### src/rtl/sdram_pkg.sv
// Shared SDRAM command encodings, arbiter state encoding and refresh default.
package sdram_pkg;

    localparam int unsigned REF_CYCLES_DEF = 390;

    localparam logic [3:0] CMD_NOP  = 4'b0111;
    localparam logic [3:0] CMD_PRE  = 4'b0010;
    localparam logic [3:0] CMD_AREF = 4'b0001;
    localparam logic [3:0] CMD_MRS  = 4'b0000;
    localparam logic [3:0] CMD_ACT  = 4'b0011;
    localparam logic [3:0] CMD_WR   = 4'b0100;
    localparam logic [3:0] CMD_RD   = 4'b0101;

    typedef enum logic [2:0] {
        ST_INIT  = 3'd0,
        ST_ARBIT = 3'd1,
        ST_AREF  = 3'd2,
        ST_WRITE = 3'd3,
        ST_READ  = 3'd4
    } sdram_state_e;

endpackage

### src/rtl/sdram_ref_timer.sv
// Free-running refresh interval timer; raises aref_req each interval and flags
// an overrun when an interval expires with a refresh still outstanding.
module sdram_ref_timer
    import sdram_pkg::*;
#(
    parameter int unsigned REF_CYCLES = REF_CYCLES_DEF
) (
    input  logic sclk,
    input  logic s_rst_n,
    input  logic init_end,
    input  logic aref_start,
    output logic aref_req,
    output logic ref_overrun
);

    localparam int unsigned CNT_W = (REF_CYCLES > 1) ? $clog2(REF_CYCLES) : 1;

    logic [CNT_W-1:0] r_cnt;
    logic             r_aref_req;
    logic             r_overrun;
    logic             w_expire;

    assign w_expire = init_end && (r_cnt == CNT_W'(REF_CYCLES - 1));

    always_ff @(posedge sclk or negedge s_rst_n) begin
        if (!s_rst_n) begin
            r_cnt <= '0;
        end else if (!init_end || w_expire) begin
            r_cnt <= '0;
        end else begin
            r_cnt <= r_cnt + CNT_W'(1);
        end
    end

    // A refresh being granted this cycle swallows a coincident expiry.
    always_ff @(posedge sclk or negedge s_rst_n) begin
        if (!s_rst_n) begin
            r_aref_req <= 1'b0;
            r_overrun  <= 1'b0;
        end else if (aref_start) begin
            r_aref_req <= 1'b0;
        end else if (w_expire) begin
            if (r_aref_req) begin
                r_overrun <= 1'b1;
            end
            r_aref_req <= 1'b1;
        end
    end

    assign aref_req    = r_aref_req;
    assign ref_overrun = r_overrun;

endmodule

### src/rtl/sdram_arbit.sv
// SDRAM bus scheduler: holds the bus for init, then grants it to refresh,
// write or read masters and muxes the owner's command/address/data to the pins.
module sdram_arbit
    import sdram_pkg::*;
#(
    parameter int unsigned REF_CYCLES = REF_CYCLES_DEF,
    parameter int unsigned ADDR_W     = 13,
    parameter int unsigned DATA_W     = 16
) (
    input  logic              sclk,
    input  logic              s_rst_n,
    input  logic              init_end,
    input  logic [3:0]        init_cmd,
    input  logic [ADDR_W-1:0] init_addr,
    output logic              aref_en,
    input  logic              aref_end,
    input  logic [3:0]        aref_cmd,
    input  logic [ADDR_W-1:0] aref_addr,
    input  logic              wr_trig,
    output logic              wr_en,
    input  logic              wr_end,
    input  logic [3:0]        wr_cmd,
    input  logic [ADDR_W-1:0] wr_addr,
    input  logic [1:0]        wr_bank,
    input  logic [DATA_W-1:0] wr_dq,
    input  logic              wr_dq_oe,
    input  logic              rd_trig,
    output logic              rd_en,
    input  logic              rd_end,
    input  logic [3:0]        rd_cmd,
    input  logic [ADDR_W-1:0] rd_addr,
    input  logic [1:0]        rd_bank,
    output logic              aref_req,
    output logic              ref_overrun,
    output logic [3:0]        sdram_cmd,
    output logic [1:0]        sdram_bank,
    output logic [ADDR_W-1:0] sdram_addr,
    output logic [DATA_W-1:0] sdram_dq_out,
    output logic              sdram_dq_oe
);

    sdram_state_e r_state;
    logic         r_aref_en;
    logic         r_wr_en;
    logic         r_rd_en;
    logic         w_aref_req;
    logic         w_aref_start;

    assign w_aref_start = (r_state == ST_ARBIT) && w_aref_req;

    sdram_ref_timer #(
        .REF_CYCLES (REF_CYCLES)
    ) u_ref_timer (
        .sclk        (sclk),
        .s_rst_n     (s_rst_n),
        .init_end    (init_end),
        .aref_start  (w_aref_start),
        .aref_req    (w_aref_req),
        .ref_overrun (ref_overrun)
    );

    // Every grant returns through ST_ARBIT, which guarantees a NOP turnaround.
    always_ff @(posedge sclk or negedge s_rst_n) begin
        if (!s_rst_n) begin
            r_state   <= ST_INIT;
            r_aref_en <= 1'b0;
            r_wr_en   <= 1'b0;
            r_rd_en   <= 1'b0;
        end else begin
            case (r_state)
                ST_INIT: begin
                    if (init_end) begin
                        r_state <= ST_ARBIT;
                    end
                end
                ST_ARBIT: begin
                    if (w_aref_req) begin
                        r_state   <= ST_AREF;
                        r_aref_en <= 1'b1;
                    end else if (wr_trig) begin
                        r_state <= ST_WRITE;
                        r_wr_en <= 1'b1;
                    end else if (rd_trig) begin
                        r_state <= ST_READ;
                        r_rd_en <= 1'b1;
                    end
                end
                ST_AREF: begin
                    if (aref_end) begin
                        r_state   <= ST_ARBIT;
                        r_aref_en <= 1'b0;
                    end
                end
                ST_WRITE: begin
                    if (wr_end) begin
                        r_state <= ST_ARBIT;
                        r_wr_en <= 1'b0;
                    end
                end
                ST_READ: begin
                    if (rd_end) begin
                        r_state <= ST_ARBIT;
                        r_rd_en <= 1'b0;
                    end
                end
                default: begin
                    r_state   <= ST_INIT;
                    r_aref_en <= 1'b0;
                    r_wr_en   <= 1'b0;
                    r_rd_en   <= 1'b0;
                end
            endcase
        end
    end

    // Pin mux selected purely by the state register.
    always_comb begin
        sdram_cmd   = CMD_NOP;
        sdram_bank  = 2'b00;
        sdram_addr  = '0;
        sdram_dq_oe = 1'b0;
        case (r_state)
            ST_INIT: begin
                sdram_cmd  = init_cmd;
                sdram_addr = init_addr;
            end
            ST_AREF: begin
                sdram_cmd  = aref_cmd;
                sdram_addr = aref_addr;
            end
            ST_WRITE: begin
                sdram_cmd   = wr_cmd;
                sdram_bank  = wr_bank;
                sdram_addr  = wr_addr;
                sdram_dq_oe = wr_dq_oe;
            end
            ST_READ: begin
                sdram_cmd  = rd_cmd;
                sdram_bank = rd_bank;
                sdram_addr = rd_addr;
            end
            default: begin
                sdram_cmd = CMD_NOP;
            end
        endcase
    end

    assign sdram_dq_out = wr_dq;
    assign aref_en      = r_aref_en;
    assign wr_en        = r_wr_en;
    assign rd_en        = r_rd_en;
    assign aref_req     = w_aref_req;

endmodule

### config.mk
export PLATFORM = asap7
export DESIGN_NAME = sdram_arbit
export DESIGN_NICKNAME = d
export VERILOG_FILES = /design/src/rtl/sdram_pkg.sv /design/src/rtl/sdram_ref_timer.sv /design/src/rtl/sdram_arbit.sv
export SDC_FILE = /design/constraint.sdc
export NUM_CORES = 1
export LEC_CHECK = 0
export BUFFER_PORTS_ARGS = -buffer_cell BUFx4_ASAP7_75t_R
export CORE_AREA = 1 1 7.9 8.1
export CORNER = TC
export CTS_BUF_LIST = BUFx2_ASAP7_75t_R BUFx4_ASAP7_75t_R BUFx8_ASAP7_75t_R
export DETAILED_ROUTE_END_ITERATION = 8
export DIE_AREA = 0 0 8.9 9.1
export PLACE_DENSITY = 0.95
export SLEW_MARGIN = 10
export SYNTH_ARGS = -nofsm -noshare
export SYNTH_HDL_FRONTEND = slang
export SYNTH_SLANG_ARGS = --single-unit
### constraint.sdc
# times in ps, capacitances in fF
create_clock -name sclk -period 530 [get_ports sclk]
set_input_delay 106 -clock sclk [delete_from_list [all_inputs] [get_ports sclk]]
set_output_delay 106 -clock sclk [all_outputs]
set_load 5 [all_outputs]
==> metrics.md, run 1 <==
| Metric | Value |
|---|---|
| Status | `completed` |
| Critical Path Start Type | `register` |
| Register bit total from synthesis | `17` |
| Distinct cells, synth | `28` |
| Ys flop type | `DFFASRHQNx1` |
| Site row count | `26` |
| Mean Syn Cell Area | `0.125 sq um` |
| WL per Instance | `approximately 2.0 um` |
| Critical Path RT | `~420 ps` |
| CTS Root Cell | `BUFx2` |
| Clock-pin slew on the worst setup and hold paths | `roughly 29 ps` |
| First-iteration detailed-routing DRC count | `57` |
| DR vias | `~2200` |
| Synth top area share | `31.3%` |
| Max IR drop VDD | `0.00187 V` |
| Post-synthesis sequential area ratio | `between 30% and 40%` |
| Area Overhead vs Synth | `55.6%` |
| Clk sink count | `17` |
| Final setup fails | `0` |
| Ys async rst share | `100%` |
| Largest cells by area after synthesis | `DFFASRHQNx1, AO221x1, BUFx2` |
| Die W | `approximately 8.9 um` |
| I/O Buffers | `105` |
| Pwr/cell area | `~8400 nW/um^2` |
| Core Region | `about 48 sq um` |
| Post-route minimum period | `roughly 480 ps` |
| Die Area | `between 80 and 90 sq um` |
| Hold_buf cts | `0` |
| Drt pass-1 iters | `4` |
| Fin. Hold Viols | `0` |
| Setup CP Type | `register to primary output` |
| RSZ-0062 raised after global routing | `false` |
| First-pass GRT wire length | `a little under 1 mm` |
| Inserted Clock Buffers | `3` |
| GR Util All Layers | `approximately a tenth` |
| Via-to-Cell Ratio | `a little under 7` |
| # Post-CTS Setup Buffers | `0` |
| CTS tree | `built` |
| Vias in the first global route | `about 2000` |
| Slew HR | `about 63%` |
| Cts repair resizes | `0` |
| Pleak | `around 27 nW` |
| DRC | `0` |
| Tightest Hold Check Type | `input pin to async pin` |
| Crit share post-route | `between 90% and 100%` |
| Mapped Cells | `164` |
| Io pins | `roughly 140` |
| Initial Util | `between 40 and 50%` |
| Die H | `9.10 um` |
| Max-cap viol count | `0` |
| Top-count cell post-synth | `BUFx2` |
| GP Congestion | `about 0.6` |
| Setup Skew | `3.45 ps` |
| Nature of the critical path endpoint | `primary output` |
| Detail Placement HPWL | `approximately 520 um` |
| Max Buffers Root-to-Sink | `2` |
| Post-synth top cells | `BUFx2, DFFASRHQNx1, AND3x1` |
| Total gr overflow | `0` |
| Total power | `0.270 mW` |
| Layout Nets | `363` |
| Total negative slack | `0 ps` |
| Largest net degree at the start of global routing | `21` |
| ANT cells | `0` |
| Achievable Freq | `2.09 GHz` |
| DRT antenna net count | `0` |
| Drt total wl | `637 um` |
| Ys Warns | `1` |
| Share of layout cells above drive strength 1 | `around 51%` |
| H-tree depth | `1` |
| Arrival @ worst endpoint | `372 ps` |
| Clock Latency Late Sink | `around 44 ps` |
| Slew @ Worst Pin | `approximately 120 ps` |
| Crit Path Max Fanout | `20` |
| Fin. max-slew vios | `0` |
| Synthesized cell area | `about 21 sq um` |
| Largest area contributor in the netlist | `DFFASRHQNx1` |
metrics by stage:
stage	hold slack [ps]	std cells	cell area [sq um]	worst slack, ps	utilization (%)
floorplan	72.1	180	21.3	192	-
global placement	67.9	313	31.7	112	65.9
detailed placement	68.2	313	31.7	109	65.9
CTS	60.3	317	32.0	53.8	66.5
global route	59.5	317	32.0	39.8	66.5
finish	60.0	317	32.0	51.9	66.5
where the power goes:
part           internal [mW]  leakage, nW  total (mW)  switching [mW]
clock                0.00770        0.273      0.0192          0.0115
sequential            0.0339         2.61      0.0441          0.0102
combinational          0.102         24.4       0.207           0.104
worst paths after layout:
check / start / endpoint / slack (ps) / cells after the start
min reg2reg: u_ref_timer.ref_overrun / u_ref_timer.ref_overrun / 67 / 2
min in group sclk: u_ref_timer.ref_overrun / u_ref_timer.ref_overrun / 67 / 2
max in group asynchronous: s_rst_n / u_ref_timer.r_cnt[6] / 452 / 1
max: r_state[0] / sdram_cmd[2] / 52 / 5
min: s_rst_n / u_ref_timer.r_cnt[3] / 60 / 1
max reg2reg: u_ref_timer.r_cnt[0] / u_ref_timer.r_cnt[8] / 263 / 4
metal layers:
| metal | wire [um] | GRT usage (%) | up-vias |
|---|---|---|---|
| M1 | - | - | 788 |
| M4 | 114 | 4.16 | 48 |
| M7 | 0 | 0 | - |
| M3 | 270 | 18.1 | 203 |
| M2 | 219 | 21.4 | 1098 |
| M5 | 31 | 2.77 | 14 |
| M6 | 1 | 0.583 | 0 |
cell families (layout without fill, tap and decap cells):
logic type	after synthesis	after routing	share of synthesized area (%)
AOI/OAI and AO/OA	56	56	33.2
xor gates and xnor gates	2	2	1.63
buffers and inverters	40	125	12.5
DFF	17	17	31.3
other	1	17	0.213
and+or+nand+nor	48	48	21.1
critical path: stages, from the launching register on:
cell,delay [ps]
DFFASRHQNx1,94
INVx1,44
AND3x1,65
AO32x1,51
OR4x1,38
BUFx4,32
cells in the final DEF, fill, tap and decap left out, types with 5 or more instances in the layout:
cell	count
AND3x1	15
AO221x1	11
OA21x2	5
BUFx4	105
AO22x1	6
AO32x1	11
NAND2x1	6
TIEHIx1	17
INVx1	14
AND2x2	9
AO21x1	12
DFFASRHQNx1	17
area by class of cell:
| class | instances | area [sq um] |
|---|---|---|
| Fill cell | 255 | 16.1 |
| Multi-Input combinational cell | 106 | 11.5 |
| Timing Repair Buffer | 106 | 10.8 |
| Sequential cell | 17 | 6.44 |
| Tap cell | 52 | 1.52 |
| Tie cell | 17 | 0.744 |
| Inverter | 15 | 0.685 |
| Clock buffer | 4 | 0.292 |
state kept, by name, indices dropped and copies added, names as in the netlist:
name                     cells
aref_en                      1
r_state                      3
rd_en                        1
u_ref_timer.aref_req         1
u_ref_timer.r_cnt            9
u_ref_timer.ref_overrun      1
wr_en                        1
Note: power is estimated with default switching activity, not from simulation.
==> inputs of run 2 (changes only) <==
CORE_AREA = 1 1 8.2 8.4   (was 1 1 7.9 8.1)
DIE_AREA = 0 0 9.2 9.4   (was 0 0 8.9 9.1)
SYNTH_HIERARCHICAL = 1   (was unset)
SYNTH_MINIMUM_KEEP_SIZE = 0   (was unset)
==> metrics.md, run 2 <==
| Metric | Value |
|---|---|
| Clock Latency Late Sink | `~44 ps` |
| Setup CP Type | `register to primary output` |
| Ys Warns | `33` |
| Placed insts | `between 300 and 400` |
| Pleak | `29.5 nW` |
| Clk sink count | `17` |
| Die H | `~9.4 um` |
| RSZ-0062 raised after global routing | `false` |
| Slew @ Worst Pin | `~130 ps` |
| Ys flop type | `DFFASRHQNx1` |
| Die W | `approximately 9.2 um` |
| Setup Skew | `roughly 3.3 ps` |
| Site row count | `27` |
| Initial Util | `between 40% and 50%` |
| Ys async rst share | `between 90% and 100%` |
| GR Util All Layers | `under 10%` |
| Nature of the critical path endpoint | `primary output` |
| Commonest cells after routing, fill and taps aside | `BUFx4, AND2x2, INVx1, AO21x1` |
| DP Worst Slack | `about 120 ps` |
| Commonest non-fill, non-tap cell in the layout | `BUFx4` |
| Crit Path Max Fanout | `16` |
| Status | `completed` |
| Vias in the first global route | `approximately 2100` |
| Crit share post-route | `86.6%` |
| Final hold slack | `approximately 56 ps` |
| GR peak layer | `M2` |
| Tightest Hold Check Type | `register to register` |
| Crit path max-delay cell type | `DFFASRHQNx1` |
| Drt total wl | `616 um` |
| Area Overhead vs Synth | `48.9%` |
| Crit path cell chain | `INVx1 > AND2x2 > AO22x1 > AO22x1 > BUFx4` |
| Critical Path RT | `about 420 ps` |
| Max Buffers Root-to-Sink | `2` |
| Distinct cells, synth | `29` |
| M3 GRT Util | `16.8%` |
| ANT cells | `0` |
| CTS tree | `built` |
| Biggest register | `u_ref_timer/r_cnt` |
| First-pass GRT wire length | `966 um` |
| DR vias | `roughly 2300` |
| CTS Root Cell | `BUFx2` |
| Total gr overflow | `0` |
| Via-to-Cell Ratio | `6.58` |
| CP max stage delay | `105 ps` |
| Largest area contributor in the netlist | `DFFASRHQNx1` |
| Cell family with the largest share of critical-path delay | `flip-flops` |
| Synth top area share | `between 20% and 30%` |
| Post-route insts no fill | `~340` |
| Layout Nets | `just under 400` |
| Post-synth top cells | `AND2x2, BUFx2, AO21x1, INVx1, DFFASRHQNx1` |
| Arrival @ worst endpoint | `approximately 350 ps` |
| Total negative slack | `0 ps` |
| Min setup slack post-route | `71.0 ps` |
| Drt pass-1 iters | `3` |
| I/O Buffers | `about 110` |
| Largest cells by area after synthesis | `DFFASRHQNx1, AND2x2, AO222x2` |
| Pwr/cell area | `~9200 nW/um^2` |
| H-tree depth | `1` |
| Max-cap viol count | `0` |
| DRC | `0` |
| GP Congestion | `just under 0.6` |
| WL per Instance | `about 1.8 um` |
| DRT antenna net count | `0` |
| Fin. Hold Viols | `0` |
| Mean Syn Cell Area | `between 0.1 and 0.15 sq um` |
| # Post-CTS Setup Buffers | `0` |
| Max reg flops | `9` |
| Core Util, Final | `66.1%` |
| Io pins | `138` |
| Slew HR | `roughly three fifths` |
| Die Area | `approximately 86 sq um` |
| Biggest regs | `u_ref_timer/r_cnt x9, r_state x3` |
| CP most frequent cell | `AO22x1` |
| GR Util M2 | `roughly 19%` |
| Crit path buf inv count | `2` |
| Post-synthesis sequential area ratio | `27.9%` |
| Max IR drop VDD | `approximately 0.0022 V` |
| Share of layout cells above drive strength 1 | `57.2%` |
| Detail Placement HPWL | `515 um` |
| Final setup fails | `0` |
| Inserted Clock Buffers | `3` |
| Mapped Cells | `190` |
| Register bit total from synthesis | `17` |
| Fin. max-slew vios | `0` |
| Core Region | `around 52 sq um` |
| Grt M4 use | `between 2 and 2.5%` |
| Post-route minimum period | `459 ps` |
| First-iteration detailed-routing DRC count | `between 60 and 70` |
| Achievable Freq | `about 2.2 GHz` |
| Clock-pin slew on the worst setup and hold paths | `approximately 29 ps` |
| Critical Path Start Type | `register` |
| Cts repair resizes | `0` |
| Hold_buf cts | `0` |
| Largest net degree at the start of global routing | `23` |
| Synthesized cell area | `~23 sq um` |
| Top-count cell post-synth | `AND2x2` |
[run 2: changes by cell type in the layout (fill, tap and decap cells not counted), sizes merged, moves of 4 or more]
cell | previous run | this run
AO221 | 11 | 1
AND2 | 9 | 24
AND3 | 18 | 9
OR4 | 4 | 0
AO22 | 6 | 12
AO222 | 4 | 10
AO21 | 12 | 19
OR2 | 1 | 8
[run 2: cell type report]
type | count | area, sq um
tie cells | 17 | 0.744
well taps | 54 | 1.57
inverters | 18 | 0.787
flip-flops and latches | 17 | 6.44
repair buffers | 107 | 10.9
clock buffers | 4 | 0.292
fillers | 275 | 17.6
multi-input cells | 127 | 13.6
[run 2: through the flow]
stage	power (mW)	instance area (sq um)
after floorplan	0.239	23.7
after global placement	0.298	34.0
after detailed placement	0.300	34.0
after CTS	0.318	34.3
after global routing	0.329	34.3
final	0.317	34.3
[run 2: worst paths after layout]
| kind | slack (ps) | to | from | cells after the start |
|---|---|---|---|---|
| max in group asynchronous | 452 | u_ref_timer/r_cnt[1] | s_rst_n | 1 |
| worst max-delay path | 71 | sdram_addr[4] | r_state[1] | 5 |
| worst min-delay path | 56 | u_ref_timer/ref_overrun | u_ref_timer/ref_overrun | 1 |
| worst min register to register | 56 | u_ref_timer/ref_overrun | u_ref_timer/ref_overrun | 1 |
| min in group asynchronous | 60 | u_ref_timer/r_cnt[4] | s_rst_n | 1 |
| worst max register to register | 254 | r_state[0] | r_state[0] | 4 |
[run 2: power breakdown]
part           internal [mW]  total, mW  switching [mW]
clock network        0.00771     0.0193          0.0116
logic                  0.127      0.246           0.119
registers             0.0394     0.0518          0.0124
[run 2: metal layers]
metal | vias up | wire length [um]
M1 | 858 | -
M2 | 1148 | 216
M3 | 173 | 281
M4 | 76 | 69
M5 | 8 | 49
M6 | 0 | 0
M7 | - | 0
[run 2: cell families after synthesis]
logic type | after synthesis | share of synthesized area, %
xor+xnor | 2 | 1.39
compound gates | 65 | 33.6
simple gates | 60 | 24.0
other cells | 2 | 0.379
flops | 17 | 27.9
buf+inv | 44 | 12.7
